Note: the PDK is modified. The flow below ran on ASAP7 with modified .lib files, in which the cells' delays, pin capacitances and power were randomly rescaled. The results are therefore not those of the original ASAP7. The other PDK files (.lef, .gds, wire RC) are unchanged.

===== src/rtl/regfile_alu_shared_pkg.sv =====
// Types shared between the register file and the ALU side of the datapath.
package regfile_alu_shared_pkg;

  typedef enum logic [1:0] {
    WR_NONE   = 2'b00,
    WR_LATCHC = 2'b01,
    WR_ALU_WE = 2'b10,
    WR_RSVD   = 2'b11
  } wr_mode_t;

endpackage


===== src/rtl/regfile_pkg.sv =====
// Register-file command bus types: commands, selects, bus-master FSM states and capture tags.
package regfile_pkg;

  localparam int INDEX_WIDTH    = 3;
  localparam int SEL_PACK_WIDTH = 3 * INDEX_WIDTH;

  typedef logic [INDEX_WIDTH-1:0] reg_addr_t;
  localparam reg_addr_t R_ZERO = '0;

  typedef enum logic [3:0] {
    COM_NOP      = 4'h0,
    COM_LATCHSEL = 4'h1,
    COM_READA    = 4'h2,
    COM_READB    = 4'h3,
    COM_READF    = 4'h4,
    COM_LATCHC   = 4'h5,
    COM_ALU_WE   = 4'h6,
    COM_SP_WE    = 4'h7
  } command_t;

  // Encodings are ordered: the sequencer relies on issue order == numeric order.
  typedef logic [2:0] bus_state_t;
  localparam bus_state_t ST_IDLE     = 3'd0;
  localparam bus_state_t ST_LATCHSEL = 3'd1;
  localparam bus_state_t ST_READA    = 3'd2;
  localparam bus_state_t ST_READB    = 3'd3;
  localparam bus_state_t ST_READF    = 3'd4;
  localparam bus_state_t ST_WRITE    = 3'd5;
  localparam bus_state_t ST_SPWE     = 3'd6;
  localparam bus_state_t ST_DRAIN    = 3'd7;

  typedef enum logic [1:0] {
    CAP_NONE = 2'd0,
    CAP_A    = 2'd1,
    CAP_B    = 2'd2,
    CAP_F    = 2'd3
  } cap_tag_t;

endpackage


===== src/rtl/regfile_bus_capture.sv =====
// Read-data capture: a one-deep tag pipeline grabs i_Data the cycle after each READx.
module regfile_bus_capture #(
  parameter int WORD_WIDTH = 16
) (
  input  logic                  i_Clk,
  input  logic                  i_Reset,
  input  regfile_pkg::command_t i_Command,
  input  logic [WORD_WIDTH-1:0] i_Data,
  output logic [WORD_WIDTH-1:0] o_DataA,
  output logic [WORD_WIDTH-1:0] o_DataB,
  output logic [WORD_WIDTH-1:0] o_Flags
);
  import regfile_pkg::*;

  cap_tag_t tag_q;

  always_ff @(posedge i_Clk) begin
    if (i_Reset) begin
      tag_q   <= CAP_NONE;
      o_DataA <= '0;
      o_DataB <= '0;
      o_Flags <= '0;
    end else begin
      case (tag_q)
        CAP_A:   o_DataA <= i_Data;
        CAP_B:   o_DataB <= i_Data;
        CAP_F:   o_Flags <= i_Data;
        default: ;
      endcase
      case (i_Command)
        COM_READA: tag_q <= CAP_A;
        COM_READB: tag_q <= CAP_B;
        COM_READF: tag_q <= CAP_F;
        default:   tag_q <= CAP_NONE;
      endcase
    end
  end

endmodule


===== src/rtl/regfile_bus_master.sv =====
// Register-file bus initiator: turns one request into an ordered burst of bus commands
// and returns captured read data in a single response pulse.
module regfile_bus_master #(
  parameter int WORD_WIDTH  = 16,
  parameter int INDEX_WIDTH = regfile_pkg::INDEX_WIDTH
) (
  input  logic                   i_Clk,
  input  logic                   i_Reset,
  input  logic                   i_ReqValid,
  output logic                   o_ReqReady,
  input  logic [INDEX_WIDTH-1:0] i_SelA,
  input  logic [INDEX_WIDTH-1:0] i_SelB,
  input  logic [INDEX_WIDTH-1:0] i_SelC,
  input  logic                   i_RdA,
  input  logic                   i_RdB,
  input  logic                   i_RdF,
  input  logic [1:0]             i_WrMode,
  input  logic [WORD_WIDTH-1:0]  i_WrData,
  input  logic                   i_SpWe,
  input  logic [WORD_WIDTH-1:0]  i_SpData,
  output regfile_pkg::command_t  o_Command,
  output logic [WORD_WIDTH-1:0]  o_Data,
  input  logic [WORD_WIDTH-1:0]  i_Data,
  output logic                   o_RspValid,
  output logic [WORD_WIDTH-1:0]  o_DataA,
  output logic [WORD_WIDTH-1:0]  o_DataB,
  output logic [WORD_WIDTH-1:0]  o_Flags
);
  import regfile_pkg::*;
  import regfile_alu_shared_pkg::*;

  localparam int SEL_W = 3 * INDEX_WIDTH;

  typedef struct packed {
    logic [SEL_W-1:0]      sel;
    logic                  rd_a;
    logic                  rd_b;
    logic                  rd_f;
    wr_mode_t              wr_mode;
    logic [WORD_WIDTH-1:0] wr_data;
    logic                  sp_we;
    logic [WORD_WIDTH-1:0] sp_data;
    logic                  need_sel;
  } req_t;

  bus_state_t            state, state_nxt;
  req_t                  req_q, req_in, cur;
  logic [SEL_W-1:0]      shadow;
  logic                  shadow_vld;
  logic                  accept;
  command_t              cmd_nxt;
  logic [WORD_WIDTH-1:0] data_nxt;

  assign o_ReqReady = (state == ST_IDLE);
  assign accept     = i_ReqValid && o_ReqReady;

  always_comb begin
    req_in          = '0;
    req_in.sel      = {i_SelC, i_SelB, i_SelA};
    req_in.rd_a     = i_RdA;
    req_in.rd_b     = i_RdB;
    req_in.rd_f     = i_RdF;
    req_in.wr_mode  = wr_mode_t'(i_WrMode);
    req_in.wr_data  = i_WrData;
    req_in.sp_we    = i_SpWe;
    req_in.sp_data  = i_SpData;
    req_in.need_sel = !shadow_vld || (req_in.sel != shadow);
  end

  // Outputs for the next state are built at the transition edge, so in IDLE
  // the live request fields feed the first issued command directly.
  assign cur = (state == ST_IDLE) ? req_in : req_q;

  function automatic bus_state_t next_issue(input bus_state_t from, input req_t r);
    if (from <  ST_LATCHSEL && r.need_sel) return ST_LATCHSEL;
    if (from <  ST_READA    && r.rd_a)     return ST_READA;
    if (from <  ST_READB    && r.rd_b)     return ST_READB;
    if (from <  ST_READF    && r.rd_f)     return ST_READF;
    if (from <  ST_WRITE    && (r.wr_mode == WR_LATCHC || r.wr_mode == WR_ALU_WE))
      return ST_WRITE;
    if (from <  ST_SPWE     && r.sp_we)    return ST_SPWE;
    return ST_DRAIN;
  endfunction

  always_comb begin
    state_nxt = state;
    case (state)
      ST_IDLE:  if (accept) state_nxt = next_issue(ST_IDLE, req_in);
      ST_DRAIN: state_nxt = ST_IDLE;
      default:  state_nxt = next_issue(state, req_q);
    endcase
  end

  always_comb begin
    cmd_nxt  = COM_NOP;
    data_nxt = '0;
    case (state_nxt)
      ST_LATCHSEL: begin
        cmd_nxt  = COM_LATCHSEL;
        data_nxt = WORD_WIDTH'(cur.sel);
      end
      ST_READA: cmd_nxt = COM_READA;
      ST_READB: cmd_nxt = COM_READB;
      ST_READF: cmd_nxt = COM_READF;
      ST_WRITE: begin
        if (cur.wr_mode == WR_LATCHC) begin
          cmd_nxt  = COM_LATCHC;
          data_nxt = cur.wr_data;
        end else begin
          cmd_nxt  = COM_ALU_WE;
        end
      end
      ST_SPWE: begin
        cmd_nxt  = COM_SP_WE;
        data_nxt = cur.sp_data;
      end
      default: ;
    endcase
  end

  always_ff @(posedge i_Clk) begin
    if (i_Reset) begin
      state      <= ST_IDLE;
      req_q      <= '0;
      shadow     <= '0;
      shadow_vld <= 1'b0;
      o_Command  <= COM_NOP;
      o_Data     <= '0;
      o_RspValid <= 1'b0;
    end else begin
      state      <= state_nxt;
      o_Command  <= cmd_nxt;
      o_Data     <= data_nxt;
      o_RspValid <= (state == ST_DRAIN);
      if (accept) req_q <= req_in;
      if (state_nxt == ST_LATCHSEL) begin
        shadow     <= cur.sel;
        shadow_vld <= 1'b1;
      end
    end
  end

  regfile_bus_capture #(.WORD_WIDTH(WORD_WIDTH)) u_capture (
    .i_Clk     (i_Clk),
    .i_Reset   (i_Reset),
    .i_Command (o_Command),
    .i_Data    (i_Data),
    .o_DataA   (o_DataA),
    .o_DataB   (o_DataB),
    .o_Flags   (o_Flags)
  );

endmodule


===== config.mk =====
export PLATFORM = asap7
export DESIGN_NAME = regfile_bus_master
export DESIGN_NICKNAME = d
export VERILOG_FILES = /design/src/rtl/regfile_alu_shared_pkg.sv /design/src/rtl/regfile_pkg.sv /design/src/rtl/regfile_bus_capture.sv /design/src/rtl/regfile_bus_master.sv
export SDC_FILE = /design/constraint.sdc
export NUM_CORES = 1
export LEC_CHECK = 0
export BC_NLDM_LIB_FILES = /design/modified/asap7sc7p5t_AO_RVT_FF_nldm_211120.lib /design/modified/asap7sc7p5t_INVBUF_RVT_FF_nldm_220122.lib /design/modified/asap7sc7p5t_OA_RVT_FF_nldm_211120.lib /design/modified/asap7sc7p5t_SIMPLE_RVT_FF_nldm_211120.lib /design/modified/asap7sc7p5t_SEQ_RVT_FF_nldm_220123.lib
export BUFFER_PORTS_ARGS = -buffer_cell BUFx4_ASAP7_75t_R
export CAP_MARGIN = 20
export CORE_ASPECT_RATIO = 1.25
export CORE_MARGIN = 0.5
export CORE_UTILIZATION = 55
export CORNER = BC
export CTS_CLUSTER_SIZE = 25
export DETAILED_ROUTE_END_ITERATION = 12
export PLACE_DENSITY = 0.79
export SYNTH_ARGS = -nofsm -noshare
export SYNTH_HDL_FRONTEND = slang
export SYNTH_HIERARCHICAL = 1
export SYNTH_MINIMUM_KEEP_SIZE = 0
export SYNTH_SLANG_ARGS = --single-unit

===== constraint.sdc =====
# times in ps, capacitances in fF
create_clock -name i_Clk -period 385 [get_ports i_Clk]
set_clock_uncertainty 15 [all_clocks]
set_input_delay 19.25 -clock i_Clk [delete_from_list [all_inputs] [get_ports i_Clk]]
set_output_delay 19.25 -clock i_Clk [all_outputs]
set_load 3 [all_outputs]

===== asap7_excerpts/config.mk =====
# Some lines of asap7/config.mk
# A value set with ?= is a default, which the design's own settings replace.
export DONT_USE_CELLS          = *x1p*_ASAP7* *xp*_ASAP7*
export DONT_USE_CELLS          += SDF* ICG*
export MIN_ROUTING_LAYER       ?= M2
export MIN_CLK_ROUTING_LAYER   ?= M4
export MAX_ROUTING_LAYER       ?= M7

===== asap7_excerpts/tech.lef =====
# Some lines of asap7/lef/asap7_tech_1x_201209.lef
LAYER M2
  TYPE ROUTING ;
  DIRECTION HORIZONTAL ;
  WIDTH 0.018 ;
  PITCH 0.045 0.036 ;
END M2
LAYER M3
  TYPE ROUTING ;
  DIRECTION VERTICAL ;
  PITCH 0.036 ;
  WIDTH 0.018 ;
END M3
LAYER M4
  TYPE ROUTING ;
  DIRECTION HORIZONTAL ;
  PITCH 0.048 ;
  WIDTH 0.024 ;
END M4
LAYER M5
  TYPE ROUTING ;
  DIRECTION VERTICAL ;
  PITCH 0.048 ;
  WIDTH 0.024 ;
END M5
LAYER M6
  TYPE ROUTING ;
  DIRECTION HORIZONTAL ;
  PITCH 0.064 ;
  WIDTH 0.032 ;
END M6
LAYER M7
  TYPE ROUTING ;
  DIRECTION VERTICAL ;
  PITCH 0.064 ;
  WIDTH 0.032 ;
  TYPE ROUTING ;
  DIRECTION VERTICAL ;
END M7
# Some lines of asap7/lef/asap7sc7p5t_28_R_1x_220121a.lef
SITE asap7sc7p5t
  CLASS CORE ;
  SIZE 0.054 BY 0.270 ;
END asap7sc7p5t

===== asap7_excerpts/setRC.tcl =====
# Some lines of asap7/setRC.tcl
# kohm/um and fF/um, for estimates until the routed wires are extracted.
set_layer_rc -layer M2 -resistance 4.62311E-02 -capacitance 1.84542E-01
set_layer_rc -layer M3 -resistance 3.63251E-02 -capacitance 1.53955E-01
set_layer_rc -layer M4 -resistance 2.03083E-02 -capacitance 1.89434E-01
set_layer_rc -layer M5 -resistance 1.93005E-02 -capacitance 1.71593E-01
set_layer_rc -layer M6 -resistance 1.18619E-02 -capacitance 1.76146E-01
set_layer_rc -layer M7 -resistance 1.25311E-02 -capacitance 1.47030E-01
set_wire_rc -signal -resistance 3.23151E-02 -capacitance 1.73323E-01
set_wire_rc -clock -resistance 5.13971E-02 -capacitance 1.44549E-01

===== asap7_excerpts/modified/cells.lib =====
/* Modified .lib (not the original ASAP7 values) */
/* An excerpt, not the whole library; the values are the modified ones that the flow read. It holds,
   for a selection of cell families, the type with the most total area after synthesis of run 1. It
   also covers part of the worst setup path after synthesis of run 1. Some of that path's arcs have
   their delay table, with only the index points near the path's slews and loads. Of an arc's
   conditions, only those that set its delay on the path are kept. The other tables are samples, cut
   to their first index points. Units and nominal conditions, the same in each file, are given once.
   Other cells, attributes and tables are omitted. */
/* /design/modified/asap7sc7p5t_AO_RVT_FF_nldm_211120.lib (modified) */
library (asap7sc7p5t_AO_RVT_FF_nldm_211120) {
  delay_model : table_lookup;
  capacitive_load_unit (1,ff);
  leakage_power_unit : "1pW";
  time_unit : "1ps";
  voltage_unit : "1V";
  nom_voltage : 0.77;
  lu_table_template (delay_template_7x7_x1) {
    variable_1 : input_net_transition;
    variable_2 : total_output_net_capacitance;
  }
  cell (AO21x1_ASAP7_75t_R) {
    area : 0.08748;
    leakage_power () {
      value : 110.72;
    }
    pin (Y) {
      direction : output;
      function : "(A1 * A2) + (B)";
      timing () {
        related_pin : "A1";
        timing_sense : positive_unate;
        timing_type : combinational;
        cell_fall (delay_template_7x7_x1) {
          index_1 ("10, 20, 40");
          index_2 ("0.72, 1.44, 2.88");
          values ( \
            "20.632, 23.4913, 28.4535", \
            "24.3999, 27.2827, 32.2542", \
            "29.9129, 32.8606, 37.9747" \
          );
        }
      }
    }
    pin (A1) {
      direction : input;
      capacitance : 0.589008;
    }
    pin (A2) {
      direction : input;
      capacitance : 0.602464;
    }
    pin (B) {
      direction : input;
      capacitance : 0.60274;
    }
  }
}
/* /design/modified/asap7sc7p5t_INVBUF_RVT_FF_nldm_220122.lib (modified) */
library (asap7sc7p5t_INVBUF_RVT_FF_nldm_211120) {
  lu_table_template (delay_template_7x7_x1) {
    variable_1 : input_net_transition;
    variable_2 : total_output_net_capacitance;
  }
  cell (BUFx2_ASAP7_75t_R) {
    area : 0.0729;
    leakage_power () {
      value : 219.186;
    }
    pin (Y) {
      direction : output;
      function : "A";
    }
    pin (A) {
      direction : input;
      capacitance : 0.496256;
    }
  }
  cell (BUFx6f_ASAP7_75t_R) {
    area : 0.1458;
    pin (Y) {
      direction : output;
      function : "A";
      timing () {
        related_pin : "A";
        timing_sense : positive_unate;
        timing_type : combinational;
        cell_rise (delay_template_7x7_x1) {
          index_1 ("10, 20, 40, 80");
          index_2 ("2.88, 5.76, 11.52, 23.04");
          values ( \
            "20.6634, 23.4014, 28.1188, 36.8555", \
            "24.7704, 27.5402, 32.278, 41.0676", \
            "30.397, 33.2443, 38.1009, 46.8875", \
            "37.694, 40.7103, 45.729, 54.5294" \
          );
        }
      }
    }
    pin (A) {
      direction : input;
      capacitance : 1.14652;
    }
  }
  cell (INVx1_ASAP7_75t_R) {
    area : 0.04374;
    leakage_power () {
      value : 52.8382;
    }
    pin (Y) {
      direction : output;
      function : "!A";
    }
    pin (A) {
      direction : input;
      capacitance : 0.772599;
    }
  }
  cell (INVx2_ASAP7_75t_R) {
    area : 0.05832;
    pin (Y) {
      direction : output;
      function : "!A";
      timing () {
        related_pin : "A";
        timing_sense : negative_unate;
        timing_type : combinational;
        cell_fall (delay_template_7x7_x1) {
          index_1 ("10, 20");
          index_2 ("1.44, 2.88");
          values ( \
            "7.99213, 11.0114", \
            "10.0498, 14.0793" \
          );
        }
      }
    }
    pin (A) {
      direction : input;
      capacitance : 1.49211;
    }
  }
}
/* /design/modified/asap7sc7p5t_OA_RVT_FF_nldm_211120.lib (modified) */
library (asap7sc7p5t_OA_RVT_FF_nldm_211120) {
  lu_table_template (delay_template_7x7_x1) {
    variable_1 : input_net_transition;
    variable_2 : total_output_net_capacitance;
  }
  power_lut_template (power_template_7x7_x1) {
    variable_1 : input_transition_time;
    variable_2 : total_output_net_capacitance;
  }
  cell (OA211x2_ASAP7_75t_R) {
    area : 0.11664;
    leakage_power () {
      value : 199.963;
    }
    pin (Y) {
      direction : output;
      function : "(A1 * B * C) + (A2 * B * C)";
      internal_power () {
        related_pin : "C";
        when : "(!A1 * A2 * B)";
        rise_power (power_template_7x7_x1) {
          index_1 ("5, 10");
          index_2 ("1.44, 2.88");
          values ( \
            "0.188659, 0.193591", \
            "0.18691, 0.191675" \
          );
        }
      }
    }
    pin (A1) {
      direction : input;
      capacitance : 0.411286;
    }
    pin (A2) {
      direction : input;
      capacitance : 0.433518;
    }
    pin (B) {
      direction : input;
      capacitance : 0.332133;
    }
    pin (C) {
      direction : input;
      capacitance : 0.339918;
    }
  }
  cell (OA31x2_ASAP7_75t_R) {
    area : 0.2187;
    pin (Y) {
      direction : output;
      function : "(A1 * B1) + (A2 * B1) + (A3 * B1)";
      timing () {
        related_pin : "B1";
        timing_sense : positive_unate;
        timing_type : combinational;
        when : "(A1 * !A2 * !A3)";
        cell_rise (delay_template_7x7_x1) {
          index_1 ("10, 20");
          index_2 ("1.44, 2.88");
          values ( \
            "32.3958, 36.4597", \
            "35.2444, 39.3077" \
          );
        }
      }
    }
    pin (A1) {
      direction : input;
      capacitance : 0.742413;
    }
    pin (A2) {
      direction : input;
      capacitance : 0.745686;
    }
    pin (A3) {
      direction : input;
      capacitance : 0.880604;
    }
    pin (B1) {
      direction : input;
      capacitance : 0.422685;
    }
  }
}
/* /design/modified/asap7sc7p5t_SIMPLE_RVT_FF_nldm_211120.lib (modified) */
library (asap7sc7p5t_SIMPLE_RVT_FF_nldm_250407) {
  lu_table_template (delay_template_7x7) {
    variable_1 : input_net_transition;
    variable_2 : total_output_net_capacitance;
  }
  power_lut_template (power_template_7x7) {
    variable_1 : input_transition_time;
    variable_2 : total_output_net_capacitance;
  }
  cell (AND2x2_ASAP7_75t_R) {
    area : 0.08748;
    cell_leakage_power : 127.031;
    leakage_power () {
      value : 127.031;
    }
    pin (Y) {
      direction : output;
      function : "(A * B)";
    }
    pin (A) {
      direction : input;
      capacitance : 0.542906;
    }
    pin (B) {
      direction : input;
      capacitance : 0.553931;
    }
  }
  cell (AND4x2_ASAP7_75t_R) {
    area : 0.11664;
    pin (Y) {
      direction : output;
      function : "(A * B * C * D)";
      timing () {
        related_pin : "A";
        timing_sense : positive_unate;
        timing_type : combinational;
        cell_rise (delay_template_7x7) {
          index_1 ("20, 40");
          index_2 ("2.88, 5.76, 11.52");
          values ( \
            "44.2176, 51.8201, 64.6429", \
            "51.2133, 58.875, 71.7239" \
          );
        }
      }
    }
    pin (A) {
      direction : input;
      capacitance : 0.630574;
    }
    pin (B) {
      direction : input;
      capacitance : 0.589096;
    }
    pin (C) {
      direction : input;
      capacitance : 0.586912;
    }
    pin (D) {
      direction : input;
      capacitance : 0.603934;
    }
  }
  cell (NAND2x1_ASAP7_75t_R) {
    area : 0.08748;
    cell_leakage_power : 180.366;
    leakage_power () {
      value : 180.366;
    }
    pin (Y) {
      direction : output;
      function : "(!A) + (!B)";
      timing () {
        related_pin : "A";
        timing_sense : negative_unate;
        timing_type : combinational;
        cell_rise (delay_template_7x7) {
          index_1 ("5, 10");
          index_2 ("0.72, 1.44, 2.88");
          values ( \
            "8.60798, 10.8305, 15.1507", \
            "10.4273, 12.6631, 17.0127" \
          );
        }
      }
      internal_power () {
        related_pin : "B";
        rise_power (power_template_7x7) {
          index_1 ("5, 10");
          index_2 ("0.72, 1.44");
          values ( \
            "0.251222, 0.274667", \
            "0.22913, 0.24947" \
          );
        }
      }
    }
    pin (A) {
      direction : input;
      capacitance : 1.21925;
    }
    pin (B) {
      direction : input;
      capacitance : 1.22102;
    }
  }
  cell (NOR2x1_ASAP7_75t_R) {
    area : 0.08748;
    cell_leakage_power : 99.5442;
    leakage_power () {
      value : 99.5442;
    }
    pin (Y) {
      direction : output;
      function : "(!A * !B)";
      timing () {
        related_pin : "A";
        timing_sense : negative_unate;
        timing_type : combinational;
        cell_rise (delay_template_7x7) {
          index_1 ("5, 10, 20");
          index_2 ("0.72, 1.44");
          values ( \
            "8.64918, 11.0573", \
            "10.2028, 12.6877", \
            "12.2043, 15.167" \
          );
        }
      }
    }
    pin (A) {
      direction : input;
      capacitance : 1.14391;
    }
    pin (B) {
      direction : input;
      capacitance : 1.1594;
    }
  }
  cell (OR3x1_ASAP7_75t_R) {
    area : 0.08748;
    cell_leakage_power : 97.561;
    leakage_power () {
      value : 97.561;
    }
    pin (Y) {
      direction : output;
      function : "(A) + (B) + (C)";
      timing () {
        related_pin : "A";
        timing_sense : positive_unate;
        timing_type : combinational;
        cell_rise (delay_template_7x7) {
          index_1 ("5, 10, 20");
          index_2 ("0.72, 1.44, 2.88");
          values ( \
            "9.68596, 11.7041, 15.4868", \
            "11.0504, 13.0711, 16.8611", \
            "12.9142, 14.964, 18.8059" \
          );
        }
      }
    }
    pin (A) {
      direction : input;
      capacitance : 0.516419;
    }
    pin (B) {
      direction : input;
      capacitance : 0.484418;
    }
    pin (C) {
      direction : input;
      capacitance : 0.510552;
    }
  }
  cell (TIELOx1_ASAP7_75t_R) {
    area : 0.04374;
    cell_leakage_power : 4.11315;
    leakage_power () {
      value : 4.11315;
    }
    pin (L) {
      direction : output;
      function : "0";
    }
  }
  cell (XNOR2x2_ASAP7_75t_R) {
    area : 0.16038;
    cell_leakage_power : 399.805;
    leakage_power () {
      value : 399.805;
    }
    pin (Y) {
      direction : output;
      function : "(A * B) + (!A * !B)";
      timing () {
        related_pin : "A";
        timing_sense : non_unate;
        timing_type : combinational;
        cell_rise (delay_template_7x7) {
          index_1 ("5, 10, 20");
          index_2 ("1.44, 2.88");
          values ( \
            "20.1132, 22.3126", \
            "21.234, 23.4386", \
            "23.1955, 25.3973" \
          );
        }
      }
    }
    pin (A) {
      direction : input;
      capacitance : 0.865792;
    }
    pin (B) {
      direction : input;
      capacitance : 0.811472;
    }
  }
}
/* /design/modified/asap7sc7p5t_SEQ_RVT_FF_nldm_220123.lib (modified) */
library (asap7sc7p5t_SEQ_RVT_FF_nldm_220123) {
  lu_table_template (delay_template_7x7) {
    variable_1 : input_net_transition;
    variable_2 : total_output_net_capacitance;
  }
  power_lut_template (passive_power_template_7x1) {
    variable_1 : input_transition_time;
  }
  cell (DFFHQNx1_ASAP7_75t_R) {
    area : 0.2916;
    leakage_power () {
      value : 245.638;
    }
    pin (QN) {
      direction : output;
      function : "IQN";
      timing () {
        related_pin : "CLK";
        timing_sense : non_unate;
        timing_type : rising_edge;
        cell_rise (delay_template_7x7) {
          index_1 ("5, 10, 20");
          index_2 ("0.72, 1.44, 2.88");
          values ( \
            "38.143, 41.9074, 48.0622", \
            "39.9204, 43.6398, 49.8016", \
            "42.8176, 46.5842, 52.7379" \
          );
        }
      }
    }
    pin (CLK) {
      direction : input;
      capacitance : 0.52201;
      internal_power () {
        when : "(!D * !QN)";
        fall_power (passive_power_template_7x1) {
          index_1 ("5, 10, 20");
          values ( \
            "0.416065, 0.412706, 0.409717" \
          );
        }
      }
    }
    pin (D) {
      direction : input;
      capacitance : 0.62135;
    }
    ff (IQN,IQNN) {
      clocked_on : "CLK";
      next_state : "!D";
    }
  }
}

(results with the modified .lib)
Word level (Yosys, flattened, before mapping)
Cells that the tools add are included.
{ "word_totals": {"output_inout_bits": 70, "ff_bits": 132, "input_bits": 66, "wordCells": 157} }
{ "op_classes": {"magnitude_cmp": 6, "n_reduce_logical": 13, "eq_ne": 19, "n_mux": 100} }
{ "op_table": {"columns": ["operator", "n"], "rows": [
  ["$mux 3", 33],
  ["$mux 1", 60],
  ["$mux 48", 1],
  ["$pmux 16 s3", 1],
  ["$pmux 3 s6", 1],
  ["$mux 16", 1],
  ["$eq 3x3->1 const B", 4],
  ["$lt 3x3->1 const B", 3],
  ["$ne 9x9->1", 1],
  ["$eq 2x1->1 const B", 4],
  ["$eq 2x2->1 const B", 4],
  ["$eq 4x2->1 const B", 2],
  ["$logic_and 1x1->1", 7],
  ["$eq 3x2->1 const B", 2],
  ["$lt 3x2->1 const B", 2],
  ["$pmux 2 s3", 1],
  ["$pmux 3 s2", 1],
  ["$eq 4x3->1 const B", 1],
  ["$eq 3x1->1 const B", 1],
  ["$logic_not 3->1", 1],
  ["$logic_or 1x1->1", 3],
  ["$lt 3x1->1 const B", 1],
  ["$mux 2", 1],
  ["$reduce_or 2->1", 1],
  ["$logic_not 1->1", 1]
]} }

Logic depth before layout (Yosys ltp)
Gate-level depths: netlist of run 1.
{ "logic_depth": {"word_depth": 40, "ltp_mapped": 10, "mapped_depth_nobuf": 8} }

Modules after synthesis
The synthesis of run 1 kept the hierarchy.
{ "by_module_without_submodules": {"columns": ["mod", "area_per_inst_um2", "seq_area_each_um2", "n_inst", "cells_per_inst"], "rows": [
  ["regfile_bus_master", 62.811, 23.328, 1, 486],
  ["regfile_bus_capture", 34.423, 14.580, 1, 274]
]} }

Worst setup path before layout of run 1
Ideal clock, no wire load.
{ "synth_timing": {"kind": "flip-flop to flip-flop", "startpoint": "register state[0]", "endpoint": "register o_Data[6]", "required_ps": 352.8, "stages_incl_launch_ff": 10, "setup_time_ps": 17.2, "setup_slack_ps": 44.4, "t_arrival_ps": 308.4, "period_less_slack_ps": 340.6, "path_buffers": 2, "cell_sequence": "DFFHQNx1 BUFx6f INVx2 AO21x1 OA211x2 AOI21x1 AND4x2 OA21x2 BUFx6f OA31x2"} }
{ "synth_via": {"elab_chain_cells": 18, "elab_cells_between_ends": 64, "cone_classes": "order compare (6); eq/ne (5); mux (45); reduce/logical (8)"} }
{ "synth_rtl": {"columns": ["item", "line", "rtl"], "rows": [
  ["start: declaration", "regfile_bus_master.sv:46", "bus_state_t state, state_nxt;"],
  ["start signal: assignment", "regfile_bus_master.sv:131", "state <= state_nxt;"],
  ["$lt 3x2->1 or $lt 3x3->1 (tied branches)", "regfile_bus_master.sv:76, regfile_bus_master.sv:81", null],
  ["$logic_and 1x1->1 (on tied branches)", "regfile_bus_master.sv:76, regfile_bus_master.sv:81", null],
  ["$mux 3 or $mux 1 (tied branches) (2 in series)", "regfile_bus_master.sv:76, regfile_bus_master.sv:81", null],
  ["$mux 3 or $mux 1 (tied branches)", "regfile_bus_master.sv:87, regfile_bus_master.sv:79", null],
  ["$mux 3 or $mux 1 (tied branches)", "regfile_bus_master.sv:77, regfile_bus_master.sv:78", null],
  ["$mux 3 or $mux 1 (tied branches)", "regfile_bus_master.sv:78, regfile_bus_master.sv:77", null],
  ["$mux 3 or $mux 1 (tied branches)", "regfile_bus_master.sv:79, regfile_bus_master.sv:76", null],
  ["$mux 3 or $mux 1 (tied branches)", "regfile_bus_master.sv:81, regfile_bus_master.sv:87", null],
  ["$mux 3", "regfile_bus_master.sv:82", "return ST_DRAIN;"],
  ["$mux 3", "regfile_bus_master.sv:81", "if (from < ST_SPWE && r.sp_we) return ST_SPWE;"],
  ["$mux 3", "regfile_bus_master.sv:79", "if (from < ST_WRITE && (r.wr_mode == WR_LATCHC || r.wr_mode == WR_ALU_WE))"],
  ["$mux 3", "regfile_bus_master.sv:78", "if (from < ST_READF && r.rd_f) return ST_READF;"],
  ["$mux 3", "regfile_bus_master.sv:77", "if (from < ST_READB && r.rd_b) return ST_READB;"],
  ["$mux 3", "regfile_bus_master.sv:76", "if (from < ST_READA && r.rd_a) return ST_READA;"],
  ["$pmux 3 s2", "regfile_bus_master.sv:87", "case (state)"],
  ["$eq 3x3->1 or $eq 3x1->1 (tied branches)", "regfile_bus_master.sv:97", "case (state_nxt)"],
  ["$pmux 16 s3 (*)", "regfile_bus_master.sv:97", null],
  ["end signal: assignment", "regfile_bus_master.sv:133", "o_Data <= data_nxt;"],
  ["end: declaration", "regfile_bus_master.sv:22", "output logic [WORD_WIDTH-1:0] o_Data,"]
]} }
Mark *: on every way between the ends. The rest lies on a longest branch, timed or not. The select of a mux whose other input is x is not followed.
A chain may end at the register's enable or synchronous reset.

Worst setup path in the final report of run 1
{ "layout_timing": {"startpoint": "register state[2]", "endpoint": "register o_Data[7]"} }
The elaborated chain is that of the path after synthesis.

Cells and area after synthesis of run 1, for the excerpt's cell types
{ "synth_cells_by_type": {"columns": ["cell_type", "n", "area_um2"], "rows": [
  ["DFFHQNx1", 130, 37.908],
  ["OA211x2", 118, 13.764],
  ["NAND2x1", 83, 7.261],
  ["BUFx2", 96, 6.998],
  ["INVx1", 84, 3.674],
  ["BUFx6f", 23, 3.353],
  ["OR3x1", 35, 3.062],
  ["NOR2x1", 34, 2.974],
  ["AO21x1", 27, 2.362],
  ["OA31x2", 9, 1.968],
  ["XNOR2x2", 9, 1.443],
  ["AND2x2", 14, 1.225],
  ["AND4x2", 1, 0.117],
  ["INVx2", 1, 0.058],
  ["TIELOx1", 1, 0.044],
  ["other types (19)", 95, 11.022],
  ["total", 760, 97.234]
]} }

Worst setup path after synthesis of run 1, arc by arc
Ideal clock, no wire load.
{ "synth_path_start": {"kind": "flip-flop to flip-flop", "launch_clock_arrival_ps": 0.0} }
{ "synth_arcs": {"columns": ["cell_type", "pins", "edge_in_out", "in_slew_ps", "load_fF", "arc_delay_ps"], "rows": [
  ["DFFHQNx1", "CLK to QN", "rise to rise", 0.0, 1.15, 38.6],
  ["BUFx6f", "A to Y", "rise to rise", 17.4, 7.20, 27.7],
  ["INVx2", "A to Y", "rise to fall", 17.5, 2.09, 11.2],
  ["AO21x1", "A1 to Y", "fall to fall", 13.3, 0.93, 22.7],
  ["OA211x2", "C to Y", "fall to fall", 11.3, 1.76, 43.4],
  ["AOI21x1", "A1 to Y", "fall to rise", 17.6, 2.97, 20.7],
  ["AND4x2", "A to Y", "rise to rise", 31.2, 3.41, 49.6],
  ["OA21x2", "A2 to Y", "rise to rise", 26.5, 3.68, 35.5],
  ["BUFx6f", "A to Y", "rise to rise", 22.8, 5.07, 27.7],
  ["OA31x2", "B1 to Y", "rise to rise", 14.4, 0.62, 31.3]
]} }
{ "synth_capture": {"t_arrival_ps": 308.4, "required_ps": 352.8, "setup_slack_ps": 44.4} }

(results with the modified .lib)
==> flow_summary.json, run 1 <==
{
  "outcome": "completed",
  "worst_pin_slew_ps": 220.3,
  "htree_levels": 4,
  "slew_violations": 0,
  "clkSlewWorstSetupHoldPaths_ps": 20,
  "netlist_area_um2": 97.23,
  "vias": 7253,
  "rows": 54,
  "die_area_um2": 204.5,
  "setup_viol_count_final": 0,
  "start_kind": "flip-flop",
  "hold_class": "primary input to flip-flop",
  "grt_setup_unrepaired": "false",
  "clk_latency_ps": 101,
  "synth_cell_type_count": 34,
  "synthArstFlopShare_pct": 0,
  "wl_um": 2021,
  "area_delta_synth_final_pct": 24.68,
  "yosysWarnings": 33,
  "cp_slowest_stage_delay_ps": 70,
  "syn-instance-count": 760,
  "start_util_pct": 56.39,
  "ys_seq_area_share_pct": 38.99,
  "wl_per_cell_um": 1.849,
  "grt_pass1_wl_um": 3198,
  "layout_worst_path_cycle_share_pct": 98.81,
  "fin_util_pct": 70.31,
  "first_global_vias": 6919,
  "crit_path_end_kind": "flip-flop",
  "m2Wirelength_um": 670,
  "crit_chain": "NAND3x2 > BUFx6f > AOI21x1 > AO21x1 > AO211x2 > AOI211x1 > OA31x2",
  "drtIter0Drc": 148,
  "powerDensity_nw_per_um2": 16670,
  "final_common_cell": "BUFx2",
  "finalSetupTns_ps": 0,
  "synth_seq_cells": 130,
  "design.core.area_um2": 172.4,
  "grt_max_degree": 57,
  "synth-main-ff-cell": "DFFHQNx1",
  "dieWidth_um": 12.89,
  "cp_max_fo": 56,
  "drive_above_1_share_pct": 56.14,
  "numCtsBuffers": 17,
  "vias_per_cell": 6.636,
  "required_ps": 457,
  "place.gp.congestion": 0.5682,
  "die_h_um": 15.87,
  "power_mw": 2.021,
  "route.m4.wl_um": 181,
  "synth.avg_cell_area_um2": 0.1279,
  "final_cell_mix": "BUFx2, BUFx4, DFFHQNx1",
  "final.min_clock_period_ps": 380.4,
  "hold_viol": 0,
  "cts_buffer_depth": 2,
  "cap_violations": 0,
  "diodes": 0,
  "first_pass_iters": 4,
  "total_leakage_power_nw": 157.9,
  "grt.total_usage_pct": 12.18,
  "timing.hold.ws_ps": 4.643,
  "cts_tree": "built",
  "peakVddDrop_mv": 7.989,
  "drc": 0,
  "dp_hpwl_um": 1313,
  "worst_ep_arrival_time_ps": 453,
  "crit_slowest_cell": "DFFHQNx2",
  "cts-root-buf": "BUFx4",
  "antenna_left": 0,
  "grt_remaining_overflow": 0,
  "cts_sinks": 130,
  "ios": 136,
  "fin_nets": 1038,
  "dr_wl_m3_um": 1128,
  "fmax_mhz": 2629,
  "io_buffers": 134,
  "n_fill_cell": 741,
  "crit_type": "flip-flop to flip-flop",
  "slew_headroom_pct": 31.15
}
==> synth_stat cells (all sizes together), types with 2 or more instances <==
master	instances	area share [%]
OR2	3	0.27
AO32	7	0.84
NOR3	2	0.33
XNOR2	9	1.5
AO21	27	2.4
INV	88	4.1
OA211	118	14
BUF	147	13
AND3	3	0.27
NAND2	83	7.5
OR4	5	0.52
AO211	2	0.48
OA31	9	2.0
AOI21	5	0.60
OA21	19	2.0
AOI211	11	2.0
NOR2	34	3.1
AND2	14	1.3
AND4	2	0.22
OR3	35	3.1
DFFHQN	130	39
==> cell families (layout without fill, tap and decap cells) <==
logic type	after synthesis	count (layout)	share of synthesized area, %
flops	130	130	38.99
xor+xnor	10	10	1.649
simple gates	182	182	16.85
buf+inv	235	458	17.41
other cells	1	3	0.04498
compound gates	202	202	25.06
==> worst max-delay path: cells and delay by family, from the launching register on <==
family / cells / cell delay, ps
AO/OA/AOI/OAI: 5 / 161
buffers and inverters: 1 / 55
AND/OR/NAND/NOR: 1 / 32
flip-flops: 1 / 70
==> what timing repair did <==
action	in CTS	in global routing
hold buffers	182	13
resized for setup	2	1
endpoints found under the hold margin	126	9
gates cloned	0	0
endpoints found under the setup margin	1	1
setup buffers	0	0
==> flip-flops by register name, indices dropped and copies added (netlist names) <==
register / count
state: 3
o_Command: 3
req_q: 47
u_capture/o_DataA: 16
o_RspValid: 1
u_capture/o_DataB: 16
shadow_vld: 1
u_capture/o_Flags: 16
u_capture/tag_q: 2
shadow: 9
o_Data: 16
==> report_power, final <==
part / internal [mW] / total, mW / switching, mW
registers: 0.414 / 0.521 / 0.106
logic: 0.485 / 1.06 / 0.570
clock network: 0.211 / 0.444 / 0.234
total: 1.11 / 2.02 / 0.910
==> cell type report <==
| class | instances | area [um^2] | area share [%] |
|---|---|---|---|
| tie | 3 | 0.1312 | 0.1082 |
| sequential | 130 | 37.92 | 31.28 |
| clock buffer | 18 | 3.514 | 2.898 |
| inverter | 88 | 3.951 | 3.259 |
| multi-input combinational | 394 | 42.41 | 34.98 |
| tap | 108 | 3.149 | 2.598 |
| timing repair buffer | 338 | 28.96 | 23.88 |
| clock inverter | 14 | 1.196 | 0.9862 |
==> routing by layer <==
metal | track usage [%] | up-vias | part of all wire [%]
M5 | 2.657 | 0 | 2.0
M6 | 0 | 0 | 0
M7 | 0 | - | 0
M3 | 28.12 | 432 | 56
M2 | 24.23 | 3864 | 33
M1 | - | 2891 | -
M4 | 3.628 | 66 | 9.0
==> stage by stage <==
stage                     cells  area (um^2)  setup WS [ps]
final                      1093        121.2          4.583
after CTS                  1080        120.3          1.375
after global placement      866        102.3          28.96
after global routing       1093        121.2          1.977
after floorplan             762        97.32          44.41
after detailed placement    866        102.3          22.30
==> worst paths after layout <==
check	slack [ps]	end	from	cells past startpoint
setup reg to reg	5	o_Data[7]	state[2]	7
setup / recovery	5	o_Data[7]	state[2]	7
hold reg to reg	46	shadow_vld	shadow_vld	2
hold / removal	5	o_Data[0]	i_WrData[0]	6
Note: power is estimated with default switching activity, not from simulation.
==> inputs of run 2 (changes only) <==
--- a/config.mk
+++ b/config.mk
@@ -9,3 +9,2 @@
 export BUFFER_PORTS_ARGS = -buffer_cell BUFx4_ASAP7_75t_R
-export CAP_MARGIN = 20
 export CORE_ASPECT_RATIO = 1.25
==> constraint.sdc (replaced) <==
# times in ps, capacitances in fF
create_clock -name i_Clk -period 385 [get_ports i_Clk]
set_clock_uncertainty 15 [all_clocks]
set_input_delay 57.75 -clock i_Clk [delete_from_list [all_inputs] [get_ports i_Clk]]
set_output_delay 57.75 -clock i_Clk [all_outputs]
set_load 3 [all_outputs]
(results with the modified .lib)
==> run 2 against run 1 <==
  * Total power shrank 0.68%
  * Final cell count down 11%
  * Sequential power about the same
  * Register-to-register slack better by 9.7 ps
  * Largest power group unchanged
  * Global-route usage shrank 0.45 points
  * Critical endpoint is now o_ReqReady
  * Critical path depth fell by 3
  * Combinational power is essentially flat
  * Clock power about the same
  * Sequential cell count is the same
  * Count of clock-buffer cells in the layout stayed put
==> flow_summary.json, run 2 (same netlist as run 1, synthesis figures left out) <==
{
  "drtIter0Drc": 189,
  "crit_path_end_kind": "output port",
  "crit_type": "flip-flop to output port",
  "area_delta_synth_final_pct": 16.43,
  "grt_setup_unrepaired": "false",
  "wl_per_cell_um": 1.952,
  "regMostFlops": "req_q",
  "clk_latency_ps": 100,
  "worst_ep_arrival_time_ps": 302,
  "power_frac_clock_pct": 22.2,
  "grt_pass1_wl_um": 3036,
  "start_util_pct": 56.39,
  "final_common_cell": "BUFx4",
  "fmax_mhz": 2665,
  "final_cell_mix": "BUFx4, DFFHQNx1, OA211x2",
  "die_h_um": 15.87,
  "io_buffers": 134,
  "fin_util_pct": 65.66,
  "timing.hold.ws_ps": 6.534,
  "grt_remaining_overflow": 0,
  "fin_ws_ps": 9.783,
  "switching_share_pct": 44.97,
  "htree_levels": 4,
  "hold_class": "primary input to flip-flop",
  "dp_hpwl_um": 1364,
  "regArea_um2": 37.95,
  "slew_violations": 0,
  "drive_above_1_share_pct": 50.46,
  "numCtsBuffers": 17,
  "vias_per_cell": 6.863,
  "n_fill_cell": 831,
  "grt_max_degree": 92,
  "setup_viol_count_final": 0,
  "rows": 54,
  "drc": 0,
  "final.min_clock_period_ps": 375.2,
  "cts_tree": "built",
  "worst_pin_slew_ps": 186.5,
  "rr_worst_depth": 7,
  "outcome": "completed",
  "required_ps": 312,
  "cts-root-buf": "BUFx4",
  "multi_input_area_um2": 42.41,
  "first_global_vias": 6367,
  "cts_buffer_depth": 2,
  "switchingPower_mw": 0.9025,
  "total_leakage_power_nw": 145.3,
  "vias": 6698,
  "grt.total_usage_pct": 11.73,
  "pre_cts_slack_ps": -46.55,
  "cts_sinks": 130,
  "die_area_um2": 204.5,
  "peakVddDrop_mv": 8.064,
  "seqPwrFrac_pct": 25.9,
  "layout_worst_path_cycle_share_pct": 97.46,
  "place.gp.congestion": 0.5834,
  "ios": 136,
  "clkSlewWorstSetupHoldPaths_ps": 21,
  "start_kind": "flip-flop",
  "diodes": 0,
  "cp_max_fo": 15,
  "largest_register_ffs": 47,
  "comb_power_share_pct": 51.9,
  "slew_headroom_pct": 41.72,
  "antenna_left": 0,
  "fin_nets": 921,
  "wl_um": 1905,
  "dieWidth_um": 12.89,
  "first_pass_iters": 4,
  "cap_violations": 0,
  "hold_viol": 0,
  "powerDensity_nw_per_um2": 17730,
  "internal-power_mw": 1.104,
  "whs_path_depth": 3,
  "design.core.area_um2": 172.4
}
[run 2: cell count changes in the layout (fill, tap and decap cells not counted), sizes merged]
| cell | before | now |
|---|---|---|
| BUF | 356 | 239 |
[run 2: worst paths after layout]
| check | start | to | slack [ps] |
|---|---|---|---|
| min reg2reg | o_Command[0] | u_capture/tag_q[0] | 43 |
| max | state[2] | o_ReqReady | 10 |
| max reg2reg | state[2] | o_Data[1] | 14 |
| min | i_SpData[6] | req_q[7] | 7 |
[run 2: critical path: stages (launching register included)]
cell and delay (ps):
DFFHQNx2 67, NAND3x2 30, INVx3 26, BUFx12f 38
BUFx4f 33
[run 2: layout make-up]
cell class / instances / share of cell area [%]
clock inverters: 14 / 1.082
inverters: 88 / 3.490
repair buffers: 221 / 18.44
multi-input cells: 394 / 37.46
well taps: 108 / 2.782
tie cells: 3 / 0.1159
clock buffers: 18 / 3.104
flip-flops and latches: 130 / 33.52
[run 2: timing repair]
item | 4_1_cts | 5_1_grt
gates resized for setup | 7 | 1
endpoints found under the hold margin | 60 | 0
setup buffers | 3 | 0
hold buffers | 58 | 0
endpoints found under the setup margin | 19 | 10
gates cloned | 0 | 1
[run 2: metrics by stage]
stage | power (mW) | TNS [ps] | instances | cell area (um^2)
2_1_floorplan | 1.402 | 0 | 762 | 97.32
3_5_place_dp | 1.521 | -747.4 | 883 | 103.7
6_report | 2.007 | 0 | 976 | 113.2
3_3_place_gp | 1.506 | -687.7 | 883 | 103.7
4_1_cts | 2.000 | 0 | 976 | 113.2
5_1_grt | 2.080 | 0 | 976 | 113.2
[run 2: metal layers]
metal	routed length, um	track usage (%)	vias to the layer above
M4	172	3.312	78
M6	0	0	0
M3	1035	26.54	437
M2	642	23.80	3527
M1	-	-	2656
M5	55	2.984	0
M7	0	0	-
[run 2: power by group through the flow]
stage | registers (mW) | logic, mW | clock network (mW)
2_1_floorplan | 0.501 | 0.901 | 0
3_3_place_gp | 0.527 | 0.979 | 0
4_1_cts | 0.518 | 1.03 | 0.451
5_1_grt | 0.526 | 1.09 | 0.466
3_5_place_dp | 0.529 | 0.992 | 0
6_report | 0.519 | 1.04 | 0.446
